`src/rtl/pipe_pkg.sv`:
```
// Shared types and constants for the pipeline stage registers.
package pipe_pkg;

   typedef enum logic [1:0] {
      EMPTY = 2'd0,
      ONE   = 2'd1,
      FULL  = 2'd2
   } skid_state_t;

   localparam int unsigned PIPE_DATA_W = 64;
   localparam int unsigned PIPE_CTRL_W = 10;

   // Bit positions inside the decode-control flag vector.
   localparam int unsigned CTRL_COMPUTE   = 0;
   localparam int unsigned CTRL_LW        = 1;
   localparam int unsigned CTRL_SW        = 2;
   localparam int unsigned CTRL_B         = 3;
   localparam int unsigned CTRL_J         = 4;
   localparam int unsigned CTRL_IMM       = 5;
   localparam int unsigned CTRL_RF_WE     = 6;
   localparam int unsigned CTRL_MEM_TO_RF = 7;
   localparam int unsigned CTRL_ALU_SUB   = 8;
   localparam int unsigned CTRL_HLT       = 9;

   function automatic logic [1:0] occ_of(input skid_state_t s);
      logic [1:0] occ;
      occ = 2'd0;
      unique case (s)
         EMPTY:   occ = 2'd0;
         ONE:     occ = 2'd1;
         FULL:    occ = 2'd2;
         default: occ = 2'd0;
      endcase
      return occ;
   endfunction

endpackage

```
`src/rtl/pipe_reg_bank.sv`:
```
// Load-enabled register vector with asynchronous active-low clear.
module pipe_reg_bank #(
   parameter int unsigned WIDTH = 8
) (
   input  logic             i_clk,
   input  logic             i_rst_n,
   input  logic             i_load,
   input  logic [WIDTH-1:0] i_d,
   output logic [WIDTH-1:0] o_q
);

   logic [WIDTH-1:0] r_q;

   always_ff @(posedge i_clk or negedge i_rst_n) begin
      if (!i_rst_n) begin
         r_q <= '0;
      end else if (i_load) begin
         r_q <= i_d;
      end
   end

   assign o_q = r_q;

endmodule

```
`src/rtl/pipe_stage_skid.sv`:
```
// Valid/ready pipeline stage with a 2-entry skid buffer, flush and bubble ctrl gating.
// Optional stall counter output is enabled by defining PIPE_STALL_CNT_EN.
module pipe_stage_skid
   import pipe_pkg::*;
#(
   parameter int unsigned DATA_W = PIPE_DATA_W,
   parameter int unsigned CTRL_W = PIPE_CTRL_W,
   parameter int unsigned CNT_W  = 16
) (
   input  logic              clk,
   input  logic              rst,
   input  logic              flush,
   input  logic              in_valid,
   output logic              in_ready,
   input  logic [DATA_W-1:0] in_data,
   input  logic [CTRL_W-1:0] in_ctrl,
   output logic              out_valid,
   input  logic              out_ready,
   output logic [DATA_W-1:0] out_data,
   output logic [CTRL_W-1:0] out_ctrl,
   output logic [1:0]        occupancy
`ifdef PIPE_STALL_CNT_EN
   ,
   output logic [CNT_W-1:0]  stall_cnt
`endif
);

   localparam int unsigned ENT_W = DATA_W + CTRL_W;

   skid_state_t      r_state;
   skid_state_t      w_state_nxt;
   logic             w_in_xfer;
   logic             w_out_xfer;
   logic             w_main_ld;
   logic             w_skid_ld;
   logic [ENT_W-1:0] w_in_ent;
   logic [ENT_W-1:0] w_main_d;
   logic [ENT_W-1:0] w_main_q;
   logic [ENT_W-1:0] w_skid_q;

   // Handshake flags come straight from the state register; no out_ready path to in_ready.
   assign in_ready   = (r_state != FULL);
   assign out_valid  = (r_state != EMPTY);
   assign w_in_xfer  = in_valid && in_ready;
   assign w_out_xfer = out_valid && out_ready;
   assign w_in_ent   = {in_ctrl, in_data};

   always_comb begin
      w_state_nxt = r_state;
      w_main_ld   = 1'b0;
      w_skid_ld   = 1'b0;
      unique case (r_state)
         EMPTY: begin
            if (w_in_xfer) begin
               w_main_ld   = 1'b1;
               w_state_nxt = ONE;
            end
         end
         ONE: begin
            if (w_in_xfer && w_out_xfer) begin
               w_main_ld = 1'b1;
            end else if (w_in_xfer) begin
               w_skid_ld   = 1'b1;
               w_state_nxt = FULL;
            end else if (w_out_xfer) begin
               w_state_nxt = EMPTY;
            end
         end
         FULL: begin
            if (w_out_xfer) begin
               w_main_ld   = 1'b1;
               w_state_nxt = ONE;
            end
         end
         default: w_state_nxt = EMPTY;
      endcase
      // Squash wins over any transfer; data registers keep their contents.
      if (flush) begin
         w_state_nxt = EMPTY;
         w_main_ld   = 1'b0;
         w_skid_ld   = 1'b0;
      end
   end

   assign w_main_d = (r_state == FULL) ? w_skid_q : w_in_ent;

   always_ff @(posedge clk or negedge rst) begin
      if (!rst) begin
         r_state <= EMPTY;
      end else begin
         r_state <= w_state_nxt;
      end
   end

   pipe_reg_bank #(
      .WIDTH(ENT_W)
   ) u_main (
      .i_clk  (clk),
      .i_rst_n(rst),
      .i_load (w_main_ld),
      .i_d    (w_main_d),
      .o_q    (w_main_q)
   );

   pipe_reg_bank #(
      .WIDTH(ENT_W)
   ) u_skid (
      .i_clk  (clk),
      .i_rst_n(rst),
      .i_load (w_skid_ld),
      .i_d    (w_in_ent),
      .o_q    (w_skid_q)
   );

   assign out_data  = w_main_q[DATA_W-1:0];
   assign out_ctrl  = w_main_q[ENT_W-1:DATA_W] & {CTRL_W{out_valid}};
   assign occupancy = occ_of(r_state);

`ifdef PIPE_STALL_CNT_EN
   logic [CNT_W-1:0] r_stall_cnt;

   always_ff @(posedge clk or negedge rst) begin
      if (!rst) begin
         r_stall_cnt <= '0;
      end else if (out_valid && !out_ready && (r_stall_cnt != {CNT_W{1'b1}})) begin
         r_stall_cnt <= r_stall_cnt + CNT_W'(1);
      end
   end

   assign stall_cnt = r_stall_cnt;
`else
   logic w_unused_cnt_w;
   assign w_unused_cnt_w = ^CNT_W;
`endif

endmodule
```
`config.mk`:
```
export PLATFORM = ihp-sg13g2
export DESIGN_NAME = pipe_stage_skid
export DESIGN_NICKNAME = d
export VERILOG_FILES = /design/src/rtl/pipe_pkg.sv /design/src/rtl/pipe_reg_bank.sv /design/src/rtl/pipe_stage_skid.sv
export SDC_FILE = /design/constraint.sdc
export NUM_CORES = 1
export LEC_CHECK = 0
export BUFFER_PORTS_ARGS = -buffer_cell sg13g2_buf_2
export CORE_UTILIZATION = 55
export DETAILED_ROUTE_END_ITERATION = 7
export PLACE_DENSITY = 0.9
export SLEW_MARGIN = 20
export SYNTH_ARGS = -nofsm -noshare
export SYNTH_HDL_FRONTEND = slang
export SYNTH_SLANG_ARGS = --single-unit
```
`constraint.sdc`:
```
create_clock -name clk -period 1.4 [get_ports clk]
set_clock_uncertainty 0.15 [all_clocks]
set_input_delay 0.28 -clock clk [delete_from_list [all_inputs] [get_ports clk]]
set_output_delay 0.28 -clock clk [all_outputs]
set_load 0.005 [all_outputs]
```
`ihp-sg13g2_excerpts/config.mk`:
```
# From ihp-sg13g2/config.mk (excerpt)
# A value set with ?= is a default, which the design's own settings replace.
export DONT_USE_CELLS += \
sg13g2_lgcp_1 \
sg13g2_sighold \
sg13g2_slgcp_1 \
sg13g2_dfrbp_2
export MIN_ROUTING_LAYER    ?= Metal2
export MAX_ROUTING_LAYER    ?= Metal5
```
`ihp-sg13g2_excerpts/tech.lef`:
```
# From ihp-sg13g2/lef/sg13g2_tech.lef (excerpt)
LAYER Metal1
  TYPE ROUTING ;
  DIRECTION HORIZONTAL ;
  PITCH 0.42 ;
  WIDTH 0.16 ;
END Metal1
LAYER Metal2
  TYPE ROUTING ;
  DIRECTION VERTICAL ;
  PITCH 0.48 ;
  WIDTH 0.20 ;
END Metal2
LAYER Metal3
  TYPE ROUTING ;
  DIRECTION HORIZONTAL ;
  PITCH 0.42 ;
  WIDTH 0.20 ;
END Metal3
LAYER Metal4
  TYPE ROUTING ;
  DIRECTION VERTICAL ;
  PITCH 0.48 ;
  WIDTH 0.20 ;
END Metal4
LAYER Metal5
  TYPE ROUTING ;
  DIRECTION HORIZONTAL ;
  PITCH 0.42 ;
  WIDTH 0.20 ;
END Metal5
# From ihp-sg13g2/lef/sg13g2_stdcell.lef (excerpt)
SITE CoreSite
  CLASS CORE ;
  SIZE 0.48 BY 3.78 ;
END CoreSite
```
`ihp-sg13g2_excerpts/setRC.tcl`:
```
# From ihp-sg13g2/setRC.tcl (excerpt)
# kohm/um and pF/um, for estimates until the routed wires are extracted.
set_layer_rc -layer Metal2 -resistance 2.53519E-03 -capacitance 1.69121E-04
set_layer_rc -layer Metal3 -resistance 1.54329E-03 -capacitance 1.82832E-04
set_layer_rc -layer Metal4 -resistance 6.31424E-04 -capacitance 1.66454E-04
set_layer_rc -layer Metal5 -resistance 6.84051E-04 -capacitance 8.57431E-05
set_wire_rc -signal -resistance 2.07259E-03 -capacitance 1.73072E-04
set_wire_rc -clock -resistance 2.48603E-03 -capacitance 1.44812E-04
```
`ihp-sg13g2_excerpts/cells.lib`:
```
/* Parts of the Liberty data used for synthesis and timing (excerpt, values as in the source). It
   holds, for a selection of cell families, the type with the most total area after synthesis (run
   1). It also covers part of the worst setup path after synthesis (run 1). Delay tables are given
   for some arcs of that path. Where several tables fit an arc's edges, the slowest sets its delay;
   tables that set no delay on this path are left out. Everything else is left out. */
/* ihp-sg13g2/lib/sg13g2_stdcell_typ_1p20V_25C.lib */
library (sg13g2_stdcell_typ_1p20V_25C) {
  delay_model : table_lookup;
  capacitive_load_unit (1,pf);
  leakage_power_unit : "1pW";
  time_unit : "1ns";
  voltage_unit : "1V";
  nom_temperature : 25;
  nom_voltage : 1.2;
  operating_conditions (sg13g2_stdcell_typ_1p20V_25C) {
    process : 1;
    temperature : 25;
    voltage : 1.2;
  }
  lu_table_template (TIMING_DELAY_7x7ds1) {
    variable_1 : input_net_transition;
    variable_2 : total_output_net_capacitance;
  }
  cell (sg13g2_buf_16) {
    area : 45.36;
    cell_leakage_power : 1385.39;
    pin (X) {
      direction : "output";
      function : "A";
      timing () {
        related_pin : "A";
        timing_sense : positive_unate;
        timing_type : combinational;
        cell_rise (TIMING_DELAY_7x7ds1) {
          index_1 ("0.0186, 0.0966, 0.174, 0.3294, 0.6408, 1.263, 2.5074");
          index_2 ("0.001, 0.3744, 0.624, 1.0368, 1.728, 2.88, 4.8");
          values ( \
            "0.0559696, 0.129942, 0.174003, 0.246122, 0.366899, 0.567565, 0.901839", \
            "0.09361, 0.168776, 0.212744, 0.284899, 0.405533, 0.606663, 0.940961", \
            "0.118026, 0.195208, 0.238981, 0.311206, 0.431669, 0.632459, 0.966917", \
            "0.153532, 0.234971, 0.278392, 0.350112, 0.470125, 0.670778, 1.00496", \
            "0.20233, 0.294003, 0.336776, 0.408536, 0.527923, 0.72739, 1.06152", \
            "0.267844, 0.375442, 0.419163, 0.490642, 0.60992, 0.808407, 1.14129", \
            "0.357741, 0.487835, 0.534002, 0.609052, 0.728364, 0.926306, 1.25873" \
          );
        }
      }
    }
    pin (A) {
      direction : "input";
      capacitance : 0.0170499;
    }
  }
  cell (sg13g2_dfrbpq_1) {
    area : 48.9888;
    cell_leakage_power : 510.516;
    pin (Q) {
      direction : "output";
      function : "IQ";
    }
    pin (CLK) {
      direction : "input";
      capacitance : 0.00276968;
    }
    pin (D) {
      direction : "input";
      capacitance : 0.00141962;
    }
    pin (RESET_B) {
      direction : "input";
      capacitance : 0.00508666;
    }
    ff (IQ,IQN) {
      clear : "RESET_B'";
      clocked_on : "CLK";
      next_state : "D";
    }
  }
  cell (sg13g2_mux2_1) {
    area : 18.144;
    cell_leakage_power : 246.339;
    pin (X) {
      direction : "output";
      function : "(!S*A0)+(S*A1)";
      timing () {
        related_pin : "S";
        timing_sense : negative_unate;
        timing_type : combinational;
        when : "(A0 * !A1)";
        cell_fall (TIMING_DELAY_7x7ds1) {
          index_1 ("0.0186, 0.0966, 0.174, 0.3294, 0.6408, 1.263, 2.5074");
          index_2 ("0.001, 0.0234, 0.039, 0.0648, 0.108, 0.18, 0.3");
          values ( \
            "0.138607, 0.204684, 0.240811, 0.299048, 0.395457, 0.555442, 0.821987", \
            "0.171992, 0.237997, 0.274246, 0.332492, 0.428918, 0.58914, 0.855724", \
            "0.193266, 0.259153, 0.295551, 0.353757, 0.450214, 0.610351, 0.876965", \
            "0.223782, 0.289763, 0.326061, 0.384371, 0.480781, 0.640974, 0.90745", \
            "0.268417, 0.334422, 0.370815, 0.429111, 0.525507, 0.685743, 0.952196", \
            "0.330238, 0.396961, 0.433315, 0.491585, 0.588106, 0.748273, 1.01484", \
            "0.412935, 0.481315, 0.517845, 0.576458, 0.672935, 0.833431, 1.0999" \
          );
        }
      }
    }
    pin (A0) {
      direction : "input";
      capacitance : 0.00278055;
    }
    pin (A1) {
      direction : "input";
      capacitance : 0.00288461;
    }
    pin (S) {
      direction : "input";
      capacitance : 0.00505031;
    }
  }
  cell (sg13g2_nor2b_1) {
    area : 9.072;
    cell_leakage_power : 130.258;
    pin (Y) {
      direction : "output";
      function : "!(A+!B_N)";
    }
    pin (A) {
      direction : "input";
      capacitance : 0.00292348;
    }
    pin (B_N) {
      direction : "input";
      capacitance : 0.00226593;
    }
  }
}
```
# Use of the excerpt's cells after synthesis (run 1)

Instances and area:

| library cell                  | count | area (um^2) |
|---|---|---|
| dfrbpq_1                      | 150   | 7348.3 |
| mux2_1                        | 218   | 3955.4 |
| buf_16                        | 15    | 680.4 |
| nor2b_1                       | 11    | 99.8 |
| types not in the excerpt (18) | 98    | 943.5 |
| all cells                     | 492   | 13027.4 |

# Worst setup path after synthesis (run 1), arc by arc

OpenSTA, ideal clock, no wires.

Path kind: input to register
Input arrival: 0.2800 ns

Arcs:

| library cell | timing arc | edge in and out | input transition (ns) | load capacitance (pF) | cell delay (ns) | arrival at the output (ns) |
|---|---|---|---|---|---|---|
| nor2b_1      | B_N->Y     | rise->rise      | 0.0000                | 0.0032                | 0.0765          | 0.3565 |
| a22oi_1      | A2->Y      | rise->fall      | 0.0524                | 0.0055                | 0.0810          | 0.4375 |
| nor2_2       | B->Y       | fall->rise      | 0.0607                | 0.0260                | 0.1255          | 0.5629 |
| buf_16       | A->X       | rise->rise      | 0.1271                | 0.1244                | 0.1283          | 0.6913 |
| buf_16       | A->X       | rise->rise      | 0.0485                | 0.0510                | 0.0804          | 0.7716 |
| mux2_1       | S->X       | rise->fall      | 0.0279                | 0.0014                | 0.1438          | 0.9155 |

Arrival time: 0.9155 ns
Required time: 1.1282 ns
Path slack: 0.2128 ns

==> metrics, run 1 <==
unrepaired setup endpoints after global routing true; CTS sink cnt 150; Sw Pwr around 2.4 mW; CTS tree built; RR Endpoint u_skid.o_q[66]; area grow syn2layout 33.1%; drt first pass iters 4; post-synthesis register bit count 150; setup slack, reg-to-reg 0.01 ns; Synth Cell Area 13000 um^2; Final Cycle Share between 90% and 100%; Via density ~6; DR DRC count 0; area post-placement between 10000 and 15000 um^2; commonest non-fill, non-tap cell in the layout mux2_1; Post-Synthesis Cells 492; syn_nets around 570; Worst-path clk slew ~0.03 ns; GRT overflow 0; die area 35700 um^2; Final Hold Slack approximately 0.038 ns; final critical-path required period 1.40 ns; critical path class primary input to flop; Finish-stage setup viols 0; CTS HTree Levels 5; synth warn 1; Post-Layout Inst Area ~17000 um^2; post-synthesis simple-gate area fraction around 1.7%; clk buf depth 3; num ports between 150 and 200; combinational share of power 11.8%; post-placement setup slack roughly 0.00006 ns; PortBufs 156; vias after detailed routing around 4800; Min-Delay Path Class primary input to async pin; Slew @ Worst Pin 0.236 ns; CP max FO 8; nets slightly below 900; Yosys cell types 22; wire per inst approximately 33 um; largest family of logic cells by synthesized area multiplexers; Rel. slew slack between 90% and 100%; Seq pwr share between 50 and 60%; final hold vios 0; Root Buffer buf_8; detailed placer's ending HPWL between 15 and 20 mm; fmax a little over 700 MHz; XOR/XNOR Fraction of Synth Area 0%; DR WL Metal4 a little over 800 um; pwr/cell area between 800 and 900 nW/um^2; Slew Limit Fails 0; antenna violations before repair 0; P_leak between 500 and 600 nW; global-route wire length before repair approximately 40 mm; Core Box Area about 23000 um^2; top cells by area, synth dfrbpq_1 (56%), mux2_1 (30%), buf_16 (5.2%); fin cells 798; all-layer global routing usage about a tenth; most frequent cells in the layout mux2_1 (218), buf_2 (174), dfrbpq_1 (148), dlygate4sd3_1 (76), buf_8 (55); Synth area leader dfrbpq_1; RR Startpoint r_state[0]; Worst setup SP type primary input; Metal2 Routed Length around 16 mm; initial core utilization between 50% and 60%; Setup TNS 0 ns; failing checks fanout limit; cell depth of the worst flop-to-flop path 8; fin worst setup slack 0.0000602 ns; DR WL Metal3 between 9 and 10 mm; CP arrival 1.50 ns; placed cells 637; largest net degree at the start of global routing 17; final antenna-violating net count 0; Tapcell Cnt 0; gpl congestion between 0.5 and 0.6; capturing element type of the critical path flop; clock group share of total power around a third; Num CTS Buffers 49; chip width approximately 190 um; row count 40; Initial DRC Count 283; Worst VDD drop approximately 7600 uV; Die H around 190 um; internal cell power roughly 12 mW; vias in the first global route approximately 5300; max-fanout violation count 1; max_cap viols 0; Critical Path RT ~1.5 ns; Clock Latency Late Sink between 0.3 and 0.4 ns; Syn Area/Cell 26.5 um^2; Seq/Total Area, Yosys between 50% and 60%; Compound-Gate Fraction of Synth Area 0.362%; total wire length about 26 mm; number of diodes 0; Switching Fraction ~17%; share of cells above drive strength 1 about 34%; outcome finished, violations left; share of the synthesized area in the top cell type approximately 56%; post-synthesis mux area share 31.0%
## power groups by stage
stage	registers [mW]	logic [mW]	clock network (mW)
after floorplan	7.37	1.02	0
after global placement	7.48	1.40	0
after detailed placement	7.53	1.46	0
after CTS	7.50	1.62	4.93
after global routing	7.60	1.79	5.15
final	7.51	1.66	4.90
## metrics by stage
stage               power, mW  util [%]
finish                   14.1      74.6
global route             14.5      74.6
CTS                      14.1      73.5
detailed placement       8.98      60.8
global placement         8.88      60.8
floorplan                8.40         -
## registers in the layout, summed over array words and instances (netlist names)
signal,count
r_state,2
u_skid.o_q,74
u_main.o_q,74
## cell usage after synthesis
master,n
nand2_2,1
dfrbpq_1,150
nor2b_2,2
nand2b_1,2
inv_1,1
o21ai_1,1
buf_2,2
a22oi_1,1
nor2_2,2
or2_1,1
or2_2,1
nand2_1,1
inv_2,1
mux2_1,218
a21oi_1,3
mux2_2,4
nand2b_2,1
buf_8,8
nor2b_1,11
buf_16,15
nor2_1,1
buf_1,65
## per-layer routing
layer	part of all wire, %	up-vias	GRT usage [%]
Metal1	-	2394	-
Metal2	59	2305	27.5
Metal3	38	104	13.4
Metal4	3.1	0	0.600
Metal5	0	-	0
## logic make-up after synthesis
group | Yosys count
compound gates | 5
simple gates | 23
mux | 222
buf+inv | 92
flops | 150
## cell type report
type	count	area (um^2)
sequential	150	7350
fill	820	5890
multi-input combinational	250	4330
timing repair buffer	337	4080
clock buffer	49	1500
clock inverter	10	54.4
inverter	2	16.3
## worst max-delay path by stage
stage / depth (start not counted) / end / startpoint
after floorplan: 6 / u_main.o_q[0] / out_ready
after global placement: 7 / u_main.o_q[66] / out_ready
after detailed placement: 7 / u_main.o_q[68] / out_ready
after CTS: 5 / out_ctrl[3] / r_state[0]
after global routing: 8 / u_skid.o_q[66] / r_state[0]
final: 8 / u_skid.o_q[66] / flush
## timing repair
action	CTS	global route
setup buffers	6	20
endpoints found under the hold margin	76	0
cloned	0	0
pin swaps	1	3
hold buffers	77	0
gates resized for setup	11	20
setup endpoints to repair	10	106
## critical path, cell delays in order
cell           delay, ns
dlygate4sd3_1       0.37
buf_2               0.10
or2_2               0.15
nor2_2              0.14
buf_8               0.13
buf_1               0.09
buf_8               0.08
mux2_1              0.15
Note: power is estimated with default switching activity, not from simulation.
==> run 2, diff against run 1 <==
==> constraint.sdc (replaced) <==
create_clock -name clk -period 1.4 [get_ports clk]
set_clock_uncertainty 0.15 [all_clocks]
set_input_delay 0 -clock clk [delete_from_list [all_inputs] [get_ports clk]]
set_output_delay 0 -clock clk [all_outputs]
set_load 0.005 [all_outputs]
==> run 2 against run 1 <==
Effect of this change:
- power shrank 0.54%
- the flow still finishes with violations (fanout limit)
- clock power is essentially flat
- non-clock buffer count shrank 22
- sequential cell count is the same
- cell area shrank 3.5%
- worst setup slack gained 0.066 ns
- combinational power shrank 5%
- sequential power is essentially flat
- routed wire length shrank 5.6%
- count of clock-buffer cells in the layout is the same
==> metrics, run 2 (synthesis results as in run 1) <==
total wire length 24.9 mm; area grow syn2layout 28.4%; pwr/cell area 837 nW/um^2; nets 847; chip width approximately 190 um; unrepaired setup endpoints after global routing false; largest net degree at the start of global routing 17; critical path class flop to flop; Rel. slew slack approximately nine tenths; P_leak ~600 nW; failing checks fanout limit; max-fanout violation count 1; Via density about 6.0; Setup TNS 0 ns; vias in the first global route between 5000 and 6000; Fillers 858; vias after detailed routing ~4600; Finish-stage setup viols 0; CP max FO 8; num ports about 160; capturing element type of the critical path flop; outcome finished, violations left; Final Cycle Share a little over nine tenths; wire per inst around 32 um; CTS HTree Levels 5; share of cells above drive strength 1 31.7%; Pwr Total between 10 and 15 mW; gpl congestion approximately 0.52; die area 35700 um^2; internal cell power 11.6 mW; max_cap viols 0; initial core utilization between 50% and 60%; Post-Layout Inst Area between 15000 and 20000 um^2; clk buf depth 3; fin worst setup slack approximately 0.066 ns; final antenna-violating net count 0; slowest stage cell on the critical path dfrbpq_1; Worst setup SP type flop; number of setup buffers added after CTS 0; clock group share of total power between 30% and 40%; PortBufs 156; detailed placer's ending HPWL approximately 17 mm; Seq pwr share 53.6%; Min-Delay Path Class primary input to flop; Root Buffer buf_8; row count 40; all-layer global routing usage 9.48%; Cells on Worst Hold Path 3; Worst VDD drop approximately 11000 uV; post-placement setup slack between 0.07 and 0.08 ns; Initial DRC Count roughly 230; Clock Latency Late Sink ~0.37 ns; antenna violations before repair 0; commonest non-fill, non-tap cell in the layout mux2_1; CTS tree built; Num CTS Buffers 49; Crit path largest cell delay around 0.23 ns; cell depth of the worst flop-to-flop path 6; Slew Limit Fails 0; drt first pass iters 4; Switching Fraction between 10% and 20%; Slew @ Worst Pin 0.253 ns; area post-placement about 14000 um^2; Sw Pwr 2.41 mW; Tapcell Cnt 0; Core Box Area about 23000 um^2; final hold vios 0; Worst-path clk slew 0.03 ns; combinational share of power 11.3%; final critical-path required period 1.33 ns; Critical Path, Cell by Cell nor2b_2 > nand2_2 > nor2_2 > buf_8 > buf_2 > mux2_1; Critical Path RT about 1.5 ns; GRT overflow 0; global-route wire length before repair 38.9 mm; most frequent cells in the layout mux2_1 (218), buf_2 (172), dfrbpq_1 (149), dlygate4sd3_1 (81), buf_1 (50); fmax ~750 MHz; Die H about 190 um; number of diodes 0; CP arrival 1.43 ns; DR DRC count 0; CTS sink cnt 150
==> run 2: cell types whose count changed in the layout (fill, tap and decap cells not counted), moves of 2 or more <==
cell / before / now
nor2b_1: 7 / 11
dlygate4sd3_1: 76 / 81
nor2b_2: 6 / 2
buf_1: 53 / 50
buf_8: 55 / 42
buf_2: 174 / 172
buf_4: 5 / 3
buf_16: 22 / 16
==> run 2: routing by layer <==
metal,wire [um],global-route usage (%)
Metal3,9620,13.0
Metal2,14900,26.4
Metal4,385,0.0874
Metal5,0,0
==> run 2: worst paths after layout <==
| kind | startpoint | end | slack, ns |
|---|---|---|---|
| max | r_state[0] | u_skid.o_q[33] | 0.07 |
| min | in_data[45] | u_skid.o_q[45] | 0.05 |
| max in group asynchronous | rst | u_main.o_q[4] | 0.44 |
| min in group asynchronous | rst | u_skid.o_q[12] | 0.22 |
| max reg2reg | r_state[0] | u_skid.o_q[33] | 0.07 |
| min reg2reg | u_main.o_q[68] | u_main.o_q[68] | 0.16 |
==> run 2: critical path, delay by kind of cell (launching register included) <==
kind	cells	cell delay, ns
simple gates	3	0.36
buf+inv	2	0.28
flops	1	0.23
mux	1	0.19
==> run 2: cell type report <==
type / count / area, um^2 / area share [%]
sequential: 150 / 7350 / 43.9
multi-input combinational: 250 / 4310 / 25.7
timing repair buffer: 315 / 3500 / 20.9
clock buffer: 49 / 1500 / 8.99
clock inverter: 10 / 54.4 / 0.325
inverter: 2 / 12.7 / 0.0759
==> run 2: through the flow <==
| stage | utilization (%) | instances | hold slack (ns) |
|---|---|---|---|
| after floorplan | - | 492 | -0.0973 |
| after global placement | 59.6 | 636 | -0.00637 |
| after detailed placement | 59.6 | 636 | 0.000783 |
| after CTS | 72.0 | 776 | 0.0217 |
| after global routing | 72.0 | 776 | 0.0203 |
| final | 72.0 | 776 | 0.0481 |
==> run 2: repair_timing <==
| action | 4_1_cts | 5_1_grt |
|---|---|---|
| hold buffers | 81 | 0 |
| setup endpoints to repair | 0 | 17 |
| gates resized for setup | 0 | 3 |
| endpoints found under the hold margin | 184 | 0 |
==> run 2: power groups by stage <==
stage	combinational [mW]	clock, mW	sequential [mW]
after CTS	1.57	4.93	7.50
after detailed placement	1.42	0	7.53
after global routing	1.70	5.16	7.59
final	1.57	4.91	7.51
after global placement	1.36	0	7.48
after floorplan	1.02	0	7.37
==> run 3, diff against run 2 <==
- CORE_UTILIZATION: 55 -> 60
- PLACE_DENSITY: 0.9 -> 0.95
- clock period: 1.4 -> 1.6 ns (I/O delays scaled with it)
==> run 3 against run 2 <==
Effect of this change:
- the run still ends with fanout limit unresolved
- critical path depth is the same
- via count increased by 2.9%
- non-clock buffer count down 2
- highest routed layer is now Metal5
- worst setup slack gained 0.0093 ns
- sequential share of layout area rose by 0.15 points
- die area down 6.8%
- largest power group unchanged
- combinational power down 11%
- fmax down 13%
- register-to-register slack about the same
==> metrics, run 3 (synthesis results as in run 1) <==
initial core utilization around three fifths; num ports 157; Critical Path, Cell by Cell nor2b_2 > nand2_2 > nor2_2 > buf_4 > mux2_1 > dlygate4sd3_1; CP arrival ~1.6 ns; Worst setup SP type flop; vias in the first global route approximately 5200; max-fanout violation count 1; Crit path largest cell delay roughly 0.38 ns; Min-Delay Path Class primary input to flop; share of cells above drive strength 1 between 30% and 40%; Core Box Area 21100 um^2; wire per inst 33.6 um; Clock Latency Late Sink ~0.36 ns; Tapcell Cnt 0; commonest non-fill, non-tap cell in the layout mux2_1; pwr/cell area approximately 740 nW/um^2; Critical Path RT 1.69 ns; total wire length approximately 26 mm; Slew Limit Fails 0; all-layer global routing usage 10.3%; area post-placement 13700 um^2; Via density approximately 6.2; clk buf depth 3; failing checks fanout limit; Finish-stage setup viols 0; Rel. slew slack between 80% and 90%; final antenna-violating net count 0; fmax 656 MHz; Post-Layout Inst Area approximately 17000 um^2; antenna violations before repair 0; Initial DRC Count ~300; fin cells 774; row count 38; placed cells 628; detailed placer's ending HPWL between 15 and 20 mm; Pwr Total between 10 and 15 mW; Die H between 150 and 200 um; chip width roughly 180 um; unrepaired setup endpoints after global routing false; P_leak 463 nW; number of diodes 0; Worst-path clk slew ~0.03 ns; Num CTS Buffers 49; global-route wire length before repair a little under 40 mm; CP max FO 8; slowest stage cell on the critical path dlygate4sd3_1; drt first pass iters 4; DR DRC count 0; nets about 850; area grow syn2layout 28.0%; CTS HTree Levels 5; Root Buffer buf_8; Setup TNS 0 ns; most frequent cells in the layout mux2_1 (218), buf_2 (168), dfrbpq_1 (150), dlygate4sd3_1 (84), buf_1 (53); CTS sink cnt 150; gpl congestion 0.543; PortBufs between 150 and 200; Slew @ Worst Pin between 0.2 and 0.3 ns; vias after detailed routing between 4000 and 5000; CTS tree built; final hold vios 0; largest net degree at the start of global routing 17; max_cap viols 0; outcome finished, violations left; GRT overflow 0; critical path class flop to flop; Final Cycle Share a little over nine tenths; capturing element type of the critical path flop; Worst VDD drop 5880 uV; die area around 33000 um^2; final critical-path required period between 1.5 and 2 ns
-- run 3: layout make-up --
class | instances | area [um^2]
inverters | 2 | 12.7
clock inverters | 10 | 54.4
multi-input cells | 250 | 4310
fillers | 674 | 4430
repair buffers | 313 | 3440
flip-flops and latches | 150 | 7350
clock buffers | 49 | 1500
-- run 3: critical path, delay by kind of cell, from the launching register on --
| family | cells | cell delay [ns] |
|---|---|---|
| buffers and inverters | 2 | 0.53 |
| and+or+nand+nor | 3 | 0.32 |
| DFF | 1 | 0.23 |
| muxes | 1 | 0.17 |
-- run 3: final timing paths --
| path | startpoint | end | slack (ns) | cells past startpoint |
|---|---|---|---|---|
| worst max-delay path | r_state[0] | u_skid.o_q[7] | 0.08 | 6 |
| worst min-delay path | in_data[47] | u_skid.o_q[47] | 0.05 | 3 |
| worst max register to register | r_state[0] | u_skid.o_q[7] | 0.08 | 6 |
| worst min register to register | u_main.o_q[47] | u_main.o_q[47] | 0.17 | 1 |
| max in group asynchronous | rst | u_skid.o_q[42] | 0.65 | 4 |
| min in group asynchronous | rst | u_skid.o_q[43] | 0.22 | 3 |
-- run 3: through the flow --
step / utilization, % / hold slack [ns] / setup WS, ns
CTS: 78.8 / 0.0105 / 0.00466
floorplan: - / -0.0973 / 0.461
global placement: 65.0 / -0.00718 / 0.239
detailed placement: 65.0 / 0.000223 / 0.0134
global route: 79.0 / 0.0309 / 0.00623
finish: 79.0 / 0.0495 / 0.0750
-- run 3: repair_timing --
action / 4_1_cts / 5_1_grt
resized for setup: 0 / 1
hold endpoints to repair: 180 / 2
setup buffers: 0 / 3
setup endpoints to repair: 0 / 10
hold buffers: 83 / 1
-- run 3: report_power, final --
part	total (mW)	switching (mW)	internal, mW
logic	1.40	0.471	0.933
registers	6.57	0.344	6.23
clock network	4.30	1.32	2.98
total	12.3	2.14	10.1
-- run 3: per-layer routing --
metal | up-vias | track usage (%) | wire length [um]
Metal1 | 2347 | - | -
Metal2 | 2281 | 28.7 | 15000
Metal3 | 131 | 14.0 | 10100
Metal4 | 2 | 0.378 | 952
Metal5 | - | 0 | 3
